**config.mk**
```make
export PLATFORM = ihp-sg13g2
export DESIGN_NAME = uart_tx_fifo
export DESIGN_NICKNAME = d
export VERILOG_FILES = /design/src/rtl/uart_tx_fifo.sv
export SDC_FILE = /design/constraint.sdc
export NUM_CORES = 1
export LEC_CHECK = 0
export BUFFER_PORTS_ARGS = -buffer_cell sg13g2_buf_2
export CAP_MARGIN = 20
export CORE_UTILIZATION = 30
export DETAILED_ROUTE_END_ITERATION = 10
export GPL_TIMING_DRIVEN = 0
export SYNTH_ARGS = -nofsm -noshare
export SYNTH_HDL_FRONTEND = slang
export SYNTH_SLANG_ARGS = --single-unit
```
**constraint.sdc**
```tcl
create_clock -name i_clk -period 1.9 [get_ports i_clk]
set_input_delay 0.19 -clock i_clk [delete_from_list [all_inputs] [get_ports i_clk]]
set_output_delay 0.19 -clock i_clk [all_outputs]
set_load 0.005 [all_outputs]
```
**src/rtl/uart_tx_fifo.sv**
```systemverilog
//==============================================================================
// Module   : uart_tx_fifo
// Purpose  : FIFO-buffered UART transmitter, 5..8 data bits, optional parity,
//            1/2 stop bits, run-time divisor. UART_TX_BREAK_EN adds i_break.
// Revision : 1.0 - initial release
//==============================================================================
`default_nettype none

module uart_tx_fifo #(
    parameter int DATA_BITS = 8,
    parameter int DIV_WID   = 16,
    parameter int FIFO_AW   = 4
) (
    input  logic                 i_clk,
    input  logic                 i_rst_n,
    input  logic [DATA_BITS-1:0] i_data,
    input  logic                 i_wr,
    input  logic [DIV_WID-1:0]   i_div,
    input  logic [1:0]           i_par_mode,
    input  logic                 i_stop2,
`ifdef UART_TX_BREAK_EN
    input  logic                 i_break,
`endif
    output logic                 o_uart_tx,
    output logic                 o_busy,
    output logic                 o_full,
    output logic                 o_empty,
    output logic [FIFO_AW:0]     o_level,
    output logic                 o_overflow
);

    localparam logic [FIFO_AW:0] c_depth    = {1'b1, {FIFO_AW{1'b0}}};
    localparam logic [3:0]       c_last_bit = 4'(DATA_BITS - 1);

    localparam logic [2:0] c_st_idle   = 3'd0;
    localparam logic [2:0] c_st_start  = 3'd1;
    localparam logic [2:0] c_st_data   = 3'd2;
    localparam logic [2:0] c_st_parity = 3'd3;
    localparam logic [2:0] c_st_stop   = 3'd4;
`ifdef UART_TX_BREAK_EN
    localparam logic [2:0] c_st_break  = 3'd5;
`endif

    logic [DATA_BITS-1:0] r_mem [0:(1<<FIFO_AW)-1];
    logic [FIFO_AW-1:0]   r_wr_ptr;
    logic [FIFO_AW-1:0]   r_rd_ptr;
    logic [FIFO_AW:0]     r_level;
    logic                 r_overflow;

    logic [2:0]           r_state;
    logic                 r_tx;
    logic                 r_busy;
    logic [DATA_BITS-1:0] r_shift;
    logic [3:0]           r_bit_cnt;
    logic [DIV_WID-1:0]   r_div_cnt;
    logic [DIV_WID-1:0]   r_div;
    logic                 r_par_en;
    logic                 r_par_odd;
    logic                 r_parity;
    logic                 r_stop2;

    logic                 w_full;
    logic                 w_empty;
    logic                 w_push;
    logic                 w_pop;
    logic                 w_bit_end;
    logic                 w_frame_done;
    logic                 w_start_ok;
    logic [DATA_BITS-1:0] w_head;

    assign w_full       = (r_level == c_depth);
    assign w_empty      = (r_level == '0);
    assign w_push       = i_wr & ~w_full;
    assign w_bit_end    = (r_div_cnt == '0);
    assign w_frame_done = (r_state == c_st_stop) & w_bit_end & ~(r_stop2 & (r_bit_cnt == 4'd0));
    assign w_start_ok   = (r_state == c_st_idle) | w_frame_done;
    assign w_head       = r_mem[r_rd_ptr];

`ifdef UART_TX_BREAK_EN
    logic w_brk_enter;
    assign w_brk_enter = w_start_ok & i_break;
    assign w_pop       = w_start_ok & ~w_empty & ~i_break;
`else
    assign w_pop       = w_start_ok & ~w_empty;
`endif

    always_ff @(posedge i_clk) begin
        if (w_push) begin
            r_mem[r_wr_ptr] <= i_data;
        end
    end

    always_ff @(posedge i_clk or negedge i_rst_n) begin
        if (!i_rst_n) begin
            r_wr_ptr   <= '0;
            r_rd_ptr   <= '0;
            r_level    <= '0;
            r_overflow <= 1'b0;
        end else begin
            r_overflow <= i_wr & w_full;
            if (w_push) begin
                r_wr_ptr <= r_wr_ptr + FIFO_AW'(1);
            end
            if (w_pop) begin
                r_rd_ptr <= r_rd_ptr + FIFO_AW'(1);
            end
            if (w_push && !w_pop) begin
                r_level <= r_level + (FIFO_AW+1)'(1);
            end else if (!w_push && w_pop) begin
                r_level <= r_level - (FIFO_AW+1)'(1);
            end
        end
    end

    always_ff @(posedge i_clk or negedge i_rst_n) begin
        if (!i_rst_n) begin
            r_state   <= c_st_idle;
            r_tx      <= 1'b1;
            r_busy    <= 1'b0;
            r_shift   <= '0;
            r_bit_cnt <= '0;
            r_div_cnt <= '0;
            r_div     <= '0;
            r_par_en  <= 1'b0;
            r_par_odd <= 1'b0;
            r_parity  <= 1'b0;
            r_stop2   <= 1'b0;
        end else begin
            if (r_state != c_st_idle && !w_bit_end) begin
                r_div_cnt <= r_div_cnt - DIV_WID'(1);
            end
            case (r_state)
                c_st_start: if (w_bit_end) begin
                    r_state   <= c_st_data;
                    r_tx      <= r_shift[0];
                    r_shift   <= r_shift >> 1;
                    r_bit_cnt <= '0;
                    r_div_cnt <= r_div;
                end
                c_st_data: if (w_bit_end) begin
                    r_div_cnt <= r_div;
                    if (r_bit_cnt == c_last_bit) begin
                        r_bit_cnt <= '0;
                        if (r_par_en) begin
                            r_state <= c_st_parity;
                            r_tx    <= r_parity ^ r_par_odd;
                        end else begin
                            r_state <= c_st_stop;
                            r_tx    <= 1'b1;
                        end
                    end else begin
                        r_tx      <= r_shift[0];
                        r_shift   <= r_shift >> 1;
                        r_bit_cnt <= r_bit_cnt + 4'd1;
                    end
                end
                c_st_parity: if (w_bit_end) begin
                    r_state   <= c_st_stop;
                    r_tx      <= 1'b1;
                    r_div_cnt <= r_div;
                end
                // r_bit_cnt marks the second stop bit when two are configured
                c_st_stop: if (w_bit_end) begin
                    if (r_stop2 && r_bit_cnt == 4'd0) begin
                        r_bit_cnt <= 4'd1;
                        r_div_cnt <= r_div;
                    end else begin
                        r_state <= c_st_idle;
                        r_busy  <= 1'b0;
                    end
                end
`ifdef UART_TX_BREAK_EN
                // Release reuses a single stop bit as the mandatory idle bit time
                c_st_break: if (!i_break) begin
                    r_state   <= c_st_stop;
                    r_tx      <= 1'b1;
                    r_div_cnt <= r_div;
                    r_bit_cnt <= '0;
                end
`endif
                default: ;
            endcase

            if (w_pop) begin
                r_state   <= c_st_start;
                r_tx      <= 1'b0;
                r_busy    <= 1'b1;
                r_shift   <= w_head;
                r_parity  <= ^w_head;
                r_div     <= i_div;
                r_div_cnt <= i_div;
                r_par_en  <= (i_par_mode == 2'b01) || (i_par_mode == 2'b10);
                r_par_odd <= (i_par_mode == 2'b10);
                r_stop2   <= i_stop2;
                r_bit_cnt <= '0;
            end
`ifdef UART_TX_BREAK_EN
            else if (w_brk_enter) begin
                r_state   <= c_st_break;
                r_tx      <= 1'b0;
                r_busy    <= 1'b1;
                r_div     <= i_div;
                r_div_cnt <= i_div;
                r_stop2   <= 1'b0;
                r_bit_cnt <= '0;
            end
`endif
        end
    end

    assign o_uart_tx  = r_tx;
    assign o_busy     = r_busy;
    assign o_full     = w_full;
    assign o_empty    = w_empty;
    assign o_level    = r_level;
    assign o_overflow = r_overflow;

endmodule

`default_nettype wire
```
* Yosys cells after proc, flatten, opt, wreduce, memory -nomap -nowiden
Memories as Yosys holds them, arrays and structs flattened.
Cells that the tools add are included.
** Storage, ports and cells
- Flip-flop bits (word level) :: 67
- Memory bits (writable) :: 128
- Input port bits :: 30
- Output and inout bits :: 10
- Logic and storage cells :: 119
- Memories :: 1
** Cells by class
- Add/sub/neg operators :: 6
- Eq/ne operators :: 17
- Multiplexer cells :: 42
- Bitwise gates (word level) :: 11
- Reductions and logical operators :: 27
** Memories
- r_mem :: words 16, width 8, read ports 1, clocked after Yosys merged registers in 0, write ports 1, line 44 : logic [DATA_BITS-1:0] r_mem [0:(1<<FIFO_AW)-1];
** Operators by type and width (count)
- 16-bit two-way mux :: 5
- 8-bit two-way mux :: 4
- 16-bit one-hot mux with 2 select lines :: 1
- 3-bit two-way mux :: 8
- 4-bit two-way mux :: 6
- 3-bit != test (second input constant) :: 7
- 16-bit zero test :: 1
- 8-bit one-hot mux with 2 select lines :: 1
- 16-bit by 1-bit subtractor with 16-bit output (second input constant) :: 1
- 4-bit by 1-bit adder with 4-bit output (second input constant) :: 3
- 1-bit two-way mux :: 12
- 3-bit one-hot mux with 4 select lines :: 1
- 4-bit one-hot mux with 3 select lines :: 1
- 5-bit two-way mux :: 2
- 4-bit AND reduction :: 2
- 4-bit nonzero test :: 2
- 8-bit parity :: 1
- 7-bit AND reduction :: 1
- 1-bit bitwise AND :: 6
- 3-bit by 2-bit == test with 1-bit output (second input constant) :: 2
- 2-bit nonzero test :: 3
- 3-bit nonzero test :: 2
- 5-bit by 1-bit adder with 5-bit output (second input constant) :: 1
- 5-bit == test (second input constant) :: 1
- other kinds (22) :: 29

* Depth between registers and ports, before layout
Gate-level depths: netlist of the first run.
- Word-level depth :: 9
- Depth in mapped cells :: 10
- Mapped depth without buffers :: 7

* Worst setup path after synthesis of the first run
OpenSTA, ideal clock, no wires.
- Kind :: register -> register
- Start point :: register r_rd_ptr[0]
- End point :: register r_parity
- Setup time :: 0.127 ns
- Arrival time :: 1.300 ns
- Required time :: 1.773 ns
- Setup slack :: 0.473 ns
- Cell stages (with the launch flop) :: 10
- Buffers on the path :: 2
- Period minus slack after synthesis :: 1.427 ns
- Path through :: dfrbpq_1 > buf_1 > buf_2 > mux4_1 > a22oi_1 > nand3_1 > xnor2_1 > xnor2_1 > xnor2_1 > o21ai_1
** On the way
- Longest elaborated chain between the ends :: 2
** RTL lines
- start, declared :: line 46 : logic [FIFO_AW-1:0] r_rd_ptr;
- start signal, assigned :: line 105 : r_rd_ptr <= r_rd_ptr + FIFO_AW'(1);
- memory 16 x 8 bit
- 8-bit parity :: line 189 : r_parity <= ^w_head;
- end signal, assigned :: line 189
- end, declared :: line 59 : logic r_parity;
No other way between the ends.
A chain may end at the register's enable or synchronous reset.

* Final worst setup path of the first run
- Start point :: register r_div_cnt[13]
- End point :: register r_div_cnt[0]
** On the way
- Longest elaborated chain between the ends :: 8
- Elaborated cells on any way between the ends :: 13
- Classes of those cells :: 6 x mux; 4 x bitwise; 3 x reduce/logical
** RTL lines
- start, declared :: line 55 : logic [DIV_WID-1:0] r_div_cnt;
- start signal, assigned :: line 130 : r_div_cnt <= r_div_cnt - DIV_WID'(1);
- start signal, assigned :: line 138 : r_div_cnt <= r_div;
- start signal, assigned :: line 141 : r_div_cnt <= r_div;
- 16-bit zero test (*) :: line 74 : assign w_bit_end = (r_div_cnt == '0);
- 1-bit zero test :: line 129 : if (r_state != c_st_idle && !w_bit_end) begin
- 1-bit logical AND :: line 129
- 16-bit two-way mux :: line 129
- 16-bit two-way mux :: line 164 : if (r_stop2 && r_bit_cnt == 4'd0) begin
- 16-bit two-way mux :: line 163 : c_st_stop: if (w_bit_end) begin
- 16-bit one-hot mux with 2 select lines :: line 132 : case (r_state)
- 16-bit two-way mux (*) :: line 184 : if (w_pop) begin
Every way passes the cells marked *; elsewhere a longest branch is shown, timed or not.

==> flow_results.org, run 1 <==
** Detailed routing
- Number of nets still failing antenna checks after routing :: 0
- Detailed Routing Iterations Pass 1 :: 4
- Overall via count from detail_route :: 6366
- Metal3 routed WL :: 15000 um
- The first routing iteration left 275 violations.
- After detailed routing, the wire length on Metal2 is 17500 um.
- After detailed routing, the number of remaining DRC violations is 0.
- WL Metal4 :: about 520 um
- For this block, the routed nets add up to 33000 um of wire.
- Vias per Instance :: 6.10
- Dividing the detail-routed wire length by the instance count gives 31.6 um.

** Power and ir drop
- Cell area power density :: ~830 mW/mm^2
- Of the total power, the clock network draws 0.219.
- Internal power consumption :: 0.0133 W
- Summed over all cells, the static leakage comes to between 2000 and 2500 nW.
- VDD sags by at most around 6.7 mV.
- The completed layout was analyzed and its total power is about 0.017 W.
- The share of total power dissipated in sequential elements is 0.509.
- Psw :: 0.00389 W
- Share of total power consumed by net switching :: 0.226
- The share of total power dissipated in combinational logic is 0.272.

** Yosys
- For this run, the register share of the synthesized area comes to 0.556.
- Synthesis instantiated 35 different standard cells from the library.
- Proportion of netlist area held by the largest area contributor :: 0.556
- Post-synthesis cell type with the largest combined area :: dfrbpq_1
- Warnings from Yosys :: 1
- In the synthesized netlist, the number of instances is approximately 760.
- Number of storage elements in the synthesis netlist :: 195
- Leading cell types by total area after synthesis :: dfrbpq_1, mux2_1, mux4_1
- In this run the cell area of the synthesized design comes to 0.0172 sq mm.
- A synthesized cell averages around 23 sq um.

** Worst setup path
- STA classifies the critical path endpoint as a flop.
- For the worst setup path, the data arrival time is ~2.0 ns.
- The slowest stage of the critical path belongs to the cell dfrbpq_1.
- CP top delay family :: simple AND/OR/NAND/NOR gates
- Cell occurring most often along the worst timing path :: buf_2
- Counting buffers and inverters, the worst setup path is 12 cells deep.
- The worst setup path is of the reg -> reg kind.
- Origin of the critical flop-to-flop path :: r_div_cnt[13]
- In this run the critical register-to-register path is captured at r_div_cnt[0].
- Of all nets on the critical path, the largest fanout is 8.
- Endpoint of the most critical setup path :: r_div_cnt[0]
- Required time at the worst-slack endpoint :: 2.16 ns
- Reg-to-reg setup timing slack :: 0.11 ns
- Cell chain of the critical path :: nor4_2 > nand3_1 > buf_1 > or3_1 > buf_4 > buf_16 > buf_2 > a21oi_2 > buf_2 > nand2_1 > a221oi_1 > a21o_1
- For the worst flop-to-flop path, the logic depth is 12.
- For this run, the slowest stage of the critical path takes 0.20 ns.
- Timing startpoint of the critical path :: r_div_cnt[13]
- The number of buffers and inverters on the critical path is 5.
- Critical Path Source Type :: flop

** Global routing
- Total track usage :: 0.0573
- Entering global routing, the biggest net connects 17 pins.
- The number of global-route vias before repair is 6752.
- The number of antenna violations at the first check in global routing came to 0.
- First-pass GRT wire length :: 49500 um
- For this run the aggregate overflow at the end of global routing stands at 0.

** CTS
- TritonCTS created 49 clock buffers.
- CTS saw 195 sinks.
- Clock transition time at the flip-flop clock pins of the worst setup and hold paths :: approximately 0.030 ns
- Clock latency reported for the late side of the worst-skew pair :: 0.38 ns
- Buffers from clock root to sink, at most :: 3
- The clock tree synthesis step divided the H-tree into 5 levels.
- TritonCTS built the clock tree.
- Cell at the root of the clock tree :: buf_8

** Cells and area
- At the end of the flow the core is filled with cells to 0.371.
- In the final design database the tool counted 1072 nets.
- Share of cells above drive strength 1 :: 0.150
- Compared with the post-synthesis result, the final layout area differs by 20.7%.
- Antenna diode count :: 0

** Placement
- HPWL after DPL :: between 20000 and 25000 um
- Routability congestion estimate from global placement :: 0.466
- Count of buffers from port buffering :: 31

** Timing
- Static timing analysis puts the maximum clock frequency at 0.560 GHz.
- Dividing the final minimum period by the clock period gives 0.940.
- For the pin with the worst max-slew slack, the measured transition is 0.412 ns.
- Setup violations remaining at the end of the flow were counted as 0.
- The max-fanout violation count is 1.
- Post-layout min period :: approximately 1.8 ns
- The clock arrives with just over 0.008 ns of skew.
- Relative slew slack :: 0.836
- Slew Limit Fails :: 0
- Final count of hold timing violations :: 0

** Floorplanning
- The floorplan has 62 rows.
- The floorplan step set the die width to 274 um.
- The core region is between 0.05 and 0.06 sq mm.
- Count of pins on the block boundary :: 40
- The die covers 0.0752 sq mm.
- N_taps :: 0
- The floorplan step set the die height to 274 um.
- The initial utilization of the core area, before any placement, comes to 0.307.

** Min path
- Hold crit path type :: in -> reg

** Run
- Max Cap Viol :: 0

** Outcome
- The run finished, with violations left.
- The checks that failed: max-fanout violations.
sequential cells by signal, summed over array words and instances, names as in the netlist:
register and flops:
r_div 16, o_uart_tx 1, r_div_cnt 16, r_par_odd 1, r_shift 8, r_state 3, o_level 5, r_wr_ptr 4
r_stop2 1, r_par_en 1, o_busy 1, r_bit_cnt 4, r_rd_ptr 4, o_overflow 1, r_mem 128, r_parity 1
worst min-delay path by stage:
stage,startpoint,end,depth (start not counted)
final,i_div[15],r_div_cnt[15],3
after global routing,i_div[15],r_div_cnt[15],3
after CTS,i_div[9],r_div[9],2
after detailed placement,r_bit_cnt[3],r_bit_cnt[3],2
after global placement,r_bit_cnt[3],r_bit_cnt[3],2
after floorplan,r_bit_cnt[3],r_bit_cnt[3],2
placed cells by master, fill, tap and decap left out, types with 2 or more instances in the layout:
cell,synthesis,routed
dfrbpq_1,195,195
mux4_1,34,34
a22oi_1,16,16
nand2_1,43,43
xnor2_1,23,23
or2_1,4,4
and2_1,9,9
nor2_2,2,3
buf_4,12,23
nand3_1,23,23
tiehi,1,128
buf_8,1,35
nand4_1,2,2
dlygate4sd3_1,0,15
inv_1,22,25
o21ai_1,23,23
nor2b_1,9,9
nor4_1,7,6
nor2_1,38,37
mux2_1,156,156
nor3_1,11,11
or4_1,2,2
buf_2,25,70
inv_2,2,2
a21o_1,3,3
or3_1,2,2
nand2b_1,10,10
buf_1,30,67
a21oi_1,32,32
buf_16,1,17
a221oi_1,5,5
xor2_1,6,6
nor4_2,3,4
cell families after synthesis:
logic type / count (synthesis) / synth area share
AOI/OAI and AO/OA: 80 / 0.0464
muxes: 190 / 0.240
DFF: 195 / 0.556
buffers and inverters: 93 / 0.0478
other: 1 / 0.000422
and+or+nand+nor: 167 / 0.0845
xor gates and xnor gates: 29 / 0.0245
power by group through the flow:
stage	registers, W	logic (W)	clock network [W]
detailed placement	0.00883	0.00442	0
CTS	0.00878	0.00460	0.00381
floorplan	0.00860	0.00346	0
global placement	0.00879	0.00425	0
global route	0.00892	0.00506	0.00398
finish	0.00878	0.00468	0.00378
cell usage after synthesis:
cell type / instances
nand3_1: 23
nor2_1: 38
nand4_1: 2
mux4_1: 34
nor4_1: 7
buf_2: 25
nand2b_1: 10
and3_1: 1
o21ai_1: 23
a21o_1: 3
a221oi_1: 5
nor2b_2: 1
nor2b_1: 9
and2_1: 9
inv_1: 22
or3_1: 2
dfrbpq_1: 195
buf_1: 30
a21oi_1: 32
or4_1: 2
or2_1: 4
nor4_2: 3
mux2_1: 156
tiehi: 1
nor3_1: 11
a22oi_1: 16
buf_8: 1
buf_16: 1
nor2_2: 2
xor2_1: 6
a21oi_2: 1
inv_2: 2
nand2_1: 43
buf_4: 12
xnor2_1: 23
layer usage:
layer	part of all wire	vias to the layer above	track usage
Metal5	0	-	0
Metal4	0.016	0	0.000905
Metal2	0.53	2977	0.138
Metal3	0.45	72	0.0947
Metal1	-	3317	-
final cells by class:
class | instances | area (sq um)
clock inverter | 3 | 16.3
tie | 128 | 929
fill | 3426 | 35200
multi-input combinational | 466 | 6810
clock buffer | 49 | 1500
buffer | 69 | 695
sequential | 195 | 9550
inverter | 24 | 134
timing repair buffer | 109 | 1100
through the flow:
| step | setup WS (ns) | hold slack (ns) | area [sq um] | TNS, ns | cells |
|---|---|---|---|---|---|
| 6_report | 0.115 | 0.0139 | 20700 | 0 | 1043 |
| 5_1_grt | -0.000884 | 0.00116 | 20700 | -0.000884 | 1043 |
| 4_1_cts | 0.00264 | 0.00120 | 20500 | 0 | 1029 |
| 3_5_place_dp | -0.401 | 0.271 | 18700 | -2.06 | 957 |
| 3_3_place_gp | 0.0551 | 0.270 | 18400 | 0 | 913 |
| 2_1_floorplan | 0.473 | 0.257 | 18100 | 0 | 882 |
repair_timing:
action | CTS | global route
hold buffers | 10 | 5
pin swaps | 5 | 5
endpoints found under the hold margin | 14 | 8
endpoints found under the setup margin | 39 | 48
setup buffers | 10 | 9
gates resized for setup | 12 | 18
tightest hold or removal path: cells and delay by family:
| kind | cells | cell delay (ns) |
|---|---|---|
| buffers and inverters | 1 | 0.06 |
| and+or+nand+nor | 2 | 0.09 |
(Power assumes the default switching activity.)
==> run 2: changes to the inputs <==
clock period = 1.8 ns   (was 1.9 ns; I/O delays follow)
==> flow_results.org, run 2 (same netlist as run 1, synthesis figures left out) <==
** Cells and area
- The area growth from synthesis to layout is 21.6%.
- Share of cells above drive strength 1 :: 0.154 (+0.00450)
- The number of filler cells placed in the layout was 3407 (-0.55%).
- # nets final :: 1074 (+0.19%)
- Counting flops per register, the top entry is r_mem.
- Most common cell after layout, fill and taps aside :: dfrbpq_1
- Flip-flop count of the largest register, all copies and words added :: 128 (unchanged)
- The summed area of non-filler cells in the final layout was 0.0209 sq mm (+0.72%).
- In the layout the commonest cells are dfrbpq_1, mux2_1, tiehi.
- The post-layout utilization of the core was 0.374 (+0.00266).
- The number of antenna repair diodes was 0 (unchanged).
- Leading registers by flop count :: r_mem x128, r_div x16, r_div_cnt x16

** Outcome
- Violations in the final reports :: max-fanout violations
- Run status :: complete, but fails checks

** Worst setup path
- The worst setup path is captured at a flop.
- Critical Path Source Type :: flop
- In this run the critical register-to-register path is launched from r_div_cnt[3].
- Category of the most critical setup path :: reg -> reg
- In this run the worst setup path terminates at r_div_cnt[0].
- Endpoint of the worst register-to-register path :: r_div_cnt[0]
- For this design, the slowest cell found on the critical path is dfrbpq_1.
- Count of cells along the worst register-to-register path :: 12 (unchanged)
- Cell occurring most often along the worst timing path :: buf_4
- Timing startpoint of the critical path :: r_div_cnt[3]
- CP arrival :: 1.97 ns (-0.07 ns)
- The register-to-register setup slack is 0.09 ns (-0.03 ns).
- Required time at the worst-slack endpoint :: 2.06 ns (-0.10 ns)
- Max stage delay on crit path :: 0.17 ns (-0.03 ns)
- The largest driver fanout on the critical path came to 8 (unchanged).
- The critical path goes through buf_4 > nor4_2 > nand2b_1 > or3_1 > buf_4 > buf_16 > buf_2 > a21oi_2 > buf_4 > nand2_1 > a221oi_1 > a21o_1.

** CTS
- The clock-pin slew of the registers on the worst-case setup and hold paths came to 0.03 ns (about the same).
- The number of H-tree levels came to 5 (unchanged).
- Buffers from clock root to sink, at most :: 3 (unchanged)
- The number of buffers inserted during clock tree synthesis is 49 (unchanged).
- The TritonCTS sink count came to 195 (unchanged).
- The source-to-sink clock delay at the later pin of the worst-skew pair came to 0.38 ns (about the same).
- Cell at the root of the clock tree :: buf_8
- TritonCTS clock tree :: done

** Placement
- The half-perimeter wire length of the detailed placement result was 23200 um (unchanged).
- The number of port buffers came to 31 (unchanged).
- The post-place setup slack came to -0.501 ns (-0.100 ns).
- Placement-stage cell area :: 0.0187 sq mm (unchanged)
- Routability congestion estimate from global placement :: 0.466 (unchanged)

** Detailed routing
- The iteration-0 DRC count of the detailed router is 293 (+6.5%).
- The per-cell via count in the routed design is 6.11 (about the same).
- Detailed Routing Iterations Pass 1 :: 4 (unchanged)
- Number of nets still failing antenna checks after routing :: 0 (unchanged)
- Routed WL :: 33000 um (about the same)
- Overall via count from detail_route :: 6382 (+0.25%)
- Drt drc :: 0 (unchanged)
- Routed len/inst :: 31.5 um (-0.20%)

** Global routing
- First-pass GRT wire length :: 49700 um (+0.42%)
- The pin count of the biggest net entering global routing came to 17 (unchanged).
- The number of antenna violations at the first check in global routing is 0 (unchanged).
- Congestion Overflow GR :: 0 (unchanged)
- The number of global-route vias before repair came to 6792 (+0.59%).
- The global routing usage summed across all routing layers was 0.0574 (+0.000150).

** Power and ir drop
- Cell area power density :: 875 mW/mm^2 (+5.3%)
- Static leakage power :: 2330 nW (-0.15%)
- The total power is 0.0183 W (+6.1%).
- The maximum VDD drop came to 7.21 mV (+7.0%).

** Floorplanning
- The placement row count came to 62 (unchanged).
- The I/O pin count was 40 (unchanged).
- The die outline width is 274 um (unchanged).
- The area of the core is 0.0559 sq mm (unchanged).
- The well tap count is 0 (unchanged).
- The vertical extent of the die was 274 um (unchanged).
- Overall die area :: 0.0752 sq mm (unchanged)
- Starting density of the core :: 0.307 (unchanged)

** Timing
- Fin worst setup slack :: 0.0855 ns (-0.0293 ns)
- The fmax was 0.583 GHz (+4.1%).
- Clock tree skew after final layout :: 0.00780 ns (-0.000314 ns)
- The smallest hold slack came to 0.0190 ns (+0.00517 ns).
- The number of pins exceeding their max-slew limit in the final report is 0 (unchanged).
- Final setup violation count :: 0 (unchanged)
- The transition time of the tightest slew-check pin came to 0.427 ns (+0.0147 ns).
- Relative slew slack :: 0.830 (-0.00585)
- The final cycle utilization of the critical path is 0.952 (+0.0129).
- The number of hold violations in the final report is 0 (unchanged).
- The max-fanout violation count came to 1 (unchanged).
- The shortest period the worst path allows is 1.71 ns (-0.0707 ns).

** Min path
- Hold crit path type :: in -> reg

** Run
- The total of max-cap violations was 0 (unchanged).
==> run 2: worst min-delay path by stage <==
stage / start / to / cells past startpoint
after floorplan: r_bit_cnt[3] / r_bit_cnt[3] / 2
after global placement: r_bit_cnt[3] / r_bit_cnt[3] / 2
after detailed placement: r_bit_cnt[3] / r_bit_cnt[3] / 2
after CTS: i_div[12] / r_div_cnt[12] / 3
after global routing: i_div[12] / r_div[12] / 3
final: i_div[12] / r_div_cnt[12] / 3
==> run 2: final cells by class <==
type / count / area [sq um] / area share
timing repair buffer: 113 / 1220 / 0.0585
buffer: 67 / 706 / 0.0338
clock inverter: 3 / 16.3 / 0.000782
tie: 128 / 929 / 0.0445
clock buffer: 49 / 1500 / 0.0720
multi-input combinational: 466 / 6830 / 0.327
sequential: 195 / 9550 / 0.457
inverter: 24 / 134 / 0.00643
==> run 2: worst max-delay path, delay by kind of cell, from the launching register on <==
kind | cells | cell delay [ns]
buffers and inverters | 5 | 0.53
AOI/OAI and AO/OA | 3 | 0.35
DFF | 1 | 0.17
and+or+nand+nor | 4 | 0.55
==> run 2: timing repair <==
item / in CTS / in global routing
pin swaps: 6 / 9
setup buffers: 12 / 9
cloned: 0 / 0
endpoints found under the setup margin: 53 / 61
hold endpoints to repair: 27 / 0
resized for setup: 26 / 22
hold buffers: 17 / 0
==> run 2: per-layer routing <==
layer	share of wire	routed length, um	vias to the layer above	GRT usage
Metal1	-	-	3323	-
Metal2	0.53	17400	2976	0.138
Metal3	0.45	15000	83	0.0948
Metal5	0	0	-	0
Metal4	0.016	519	0	0.000905
==> run 2: report_power, final <==
part / internal [W] / total (W) / switching (W)
clock: 0.00264 / 0.00398 / 0.00134
sequential: 0.00857 / 0.00927 / 0.000702
combinational: 0.00296 / 0.00503 / 0.00207
==> run 2: per-stage QoR <==
| step | setup TNS, ns | std cells |
|---|---|---|
| after global routing | -0.0756 | 1045 |
| after detailed placement | -6.31 | 957 |
| final | 0 | 1045 |
| after global placement | -0.0449 | 913 |
| after CTS | -0.0151 | 1038 |
| after floorplan | 0 | 882 |
==> run 3: changes to the inputs <==
SETUP_SLACK_MARGIN = 0.5   (was default)
==> flow_results.org, run 3 (same netlist as run 1, synthesis figures left out) <==
** Detailed routing
- The per-cell via count in the routed design is 6.01 (-1.7%).
- Overall via count from detail_route :: 6762 (+6.0%)
- The iteration-0 DRC count of the detailed router came to 344 (+17%).
- The number of routed nets with antenna violations was 0 (unchanged).
- The remaining design rule violation count came to 0 (unchanged).
- The detailed-routing iteration count for the pre-antenna-repair pass was 4 (unchanged).
- The total routed wirelength was 36000 um (+9.4%).
- Routed len/inst :: 32.0 um (+1.5%)

** Cells and area
- The summed area of non-filler cells in the final layout was 0.0233 sq mm (+11%).
- The combined area of the multi-input logic cells came to 0.00708 sq mm (+3.7%).
- The register area is 0.00957 sq mm (+0.23%).
- Counting flops per register, the top entry is r_mem.
- Commonest cells after routing, fill and taps aside :: dfrbpq_1, mux2_1, tiehi
- Relative to the synthesized area, the layout overhead comes to 35.4%.
- Finished Layout Cells :: 1126 (+7.8%)
- The number of filler cells placed in the layout was 3155 (-7.4%).
- The proportion of layout cells with a drive suffix above 1 came to 0.229 (+0.0751).
- The flip-flop count of the largest register, all copies and words added came to 128 (unchanged).
- Most common cell after layout, fill and taps aside :: dfrbpq_1
- The final net count is 1155 (+7.5%).
- The largest registers in the layout are r_mem x128, r_div x16, r_div_cnt x16.
- The number of antenna repair diodes is 0 (unchanged).

** Timing
- Relative slew slack :: 0.883 (+0.0533)
- Final count of hold timing violations :: 0 (unchanged)
- The transition time of the tightest slew-check pin came to 0.293 ns (-0.134 ns).
- The setup-violating endpoint count in the final report was 0 (unchanged).
- Post-layout min period :: 1.66 ns (-0.0495 ns)
- Pins over their fanout limit :: 1 (unchanged)
- The final cycle utilization of the critical path came to 0.925 (-0.0275).
- The number of pins exceeding their max-slew limit in the final report was 0 (unchanged).
- The largest clock skew in the final design was 0.00696 ns (-0.000836 ns).
- FMAX :: 0.601 GHz (+3.0%)
- Unrepaired setup endpoints after global routing :: true

** Global routing
- The pin count of the biggest net entering global routing is 17 (unchanged).
- The number of global-route vias before repair was 7241 (+6.6%).
- Initial antenna violation count :: 0 (unchanged)
- The wire length of the first global-routing pass is 52700 um (+5.9%).
- The total congestion overflow is 0 (unchanged).
- Total track usage :: 0.0609 (+0.00351)

** Worst setup path
- The worst register-to-register path ends at r_div_cnt[0].
- Reg-to-reg setup timing slack :: 0.14 ns (+0.05 ns)
- Critical path peak fanout :: 5 (-3)
- Critical Path Source Type :: flop
- Origin of the critical flop-to-flop path :: r_div_cnt[4]
- The worst endpoint data arrival time came to 1.92 ns (-0.05 ns).
- The data required time of the worst path came to 2.06 ns (about the same).
- The number of cells on the worst reg-to-reg path was 12 (unchanged).
- STA classifies the critical path endpoint as a flop.
- The setup path with the least slack is of type reg -> reg.

** Power and ir drop
- The total power was 0.0194 W (+6.4%).
- Static leakage power :: 2260 nW (-2.9%)
- The maximum VDD drop was 9.03 mV (+25%).
- Cell area power density :: 836 mW/mm^2 (-4.4%)

** CTS
- Clock transition time at the flip-flop clock pins of the worst setup and hold paths :: 0.03 ns (about the same)
- The number of H-tree levels was 5 (unchanged).
- The source-to-sink clock delay at the later pin of the worst-skew pair is 0.38 ns (about the same).
- The number of buffers inserted during clock tree synthesis is 49 (unchanged).
- TritonCTS clock tree :: done
- Cell at the root of the clock tree :: buf_8
- Clock sinks :: 195 (unchanged)
- Buffers from clock root to sink, at most :: 3 (unchanged)

** Floorplanning
- Overall die area :: 0.0752 sq mm (unchanged)
- Count of pins on the block boundary :: 40 (unchanged)
- The vertical extent of the die was 274 um (unchanged).
- The die outline width was 274 um (unchanged).
- N_taps :: 0 (unchanged)
- The effective utilization at floorplan came to 0.307 (unchanged).
- Area of the core :: 0.0559 sq mm (unchanged)
- The placement row count came to 62 (unchanged).

** Outcome
- Run status :: complete, but fails checks
- Violations in the final reports :: max-fanout violations

** Run
- The total of max-cap violations was 0 (unchanged).

** Placement
- The instance count after placement with tap cells included was 956 (-0.10%).
- HPWL after DPL :: 23100 um (-0.57%)
- The global placer's final weighted congestion came to 0.478 (+2.5%).
- Count of buffers from port buffering :: 31 (unchanged)
- The placed instance area came to 0.0188 sq mm (+0.61%).

** Min path
- The worst hold path begins at i_par_mode[0].
- The cell depth of the worst min-delay path is 3 (unchanged).
- Hold crit path type :: in -> reg
- The worst hold path terminates at r_par_odd.
## run 3: cell count changes in the layout (fill, tap and decap cells not counted), moves of 21 or more
cell    before  now
buf_16      17   43
buf_8       39   78
buf_2       62   41
buf_1       64  114
## run 3: worst max path at each step
stage	startpoint	end	slack, ns	depth (start not counted)
floorplan	r_div_cnt[11]	r_bit_cnt[0]	0.40	9
global placement	r_rd_ptr[2]	r_parity	-0.009	9
detailed placement	r_rd_ptr[2]	r_parity	-0.52	11
CTS	r_div_cnt[3]	r_div_cnt[0]	0.22	12
global route	r_div_cnt[4]	r_div_cnt[0]	0.004	12
finish	r_div_cnt[4]	r_div_cnt[0]	0.14	12
## run 3: area by class of cell
| type | count | share of cell area |
|---|---|---|
| Clock inverter | 3 | 0.000702 |
| Inverter | 24 | 0.00593 |
| Sequential cell | 195 | 0.412 |
| Buffer | 69 | 0.0569 |
| Timing Repair Buffer | 192 | 0.116 |
| Multi-Input combinational cell | 466 | 0.304 |
| Tie cell | 128 | 0.0400 |
| Clock buffer | 49 | 0.0647 |
## run 3: what timing repair did
item | CTS | global route
endpoints found under the setup margin | 193 | 177
gates cloned | 0 | 0
hold buffers | 19 | 0
hold endpoints to repair | 29 | 0
gates resized for setup | 162 | 69
setup buffers | 67 | 32
pin swaps | 55 | 43
## run 3: through the flow
step,setup slack [ns],utilization,hold WS [ns],TNS (ns)
6_report,0.135,0.416,0.0315,0
4_1_cts,0.218,0.400,0.0135,0
2_1_floorplan,0.396,-,0.264,0
3_5_place_dp,-0.518,0.337,0.286,-4.49
3_3_place_gp,-0.00948,0.331,0.282,-0.00948
5_1_grt,0.00442,0.416,0.0220,0
## run 3: report_power, final
| part | internal (W) | total [W] | switching, W |
|---|---|---|---|
| combinational | 0.00368 | 0.00612 | 0.00244 |
| sequential | 0.00859 | 0.00933 | 0.000740 |
| clock | 0.00264 | 0.00399 | 0.00134 |
## run 3: routing by layer
metal   share of wire  up-vias  routed length, um  track usage
Metal1              -     3485                  -            -
Metal2           0.53     3154              19300        0.146
Metal3           0.44      123              16000        0.101
Metal4          0.023        0                822      0.00136
Metal5              0        -                  0            0
## run 3: critical path, cell delays in order, from the launching register on
cell and delay [ns]:
dfrbpq_2 0.20, nor4_2 0.15, buf_1 0.12, nand2b_1 0.13, or3_1 0.19, buf_8 0.09, buf_16 0.07, buf_16 0.07
a21oi_2 0.10, buf_8 0.11, nand2_2 0.05, a221oi_1 0.15, a21o_1 0.11
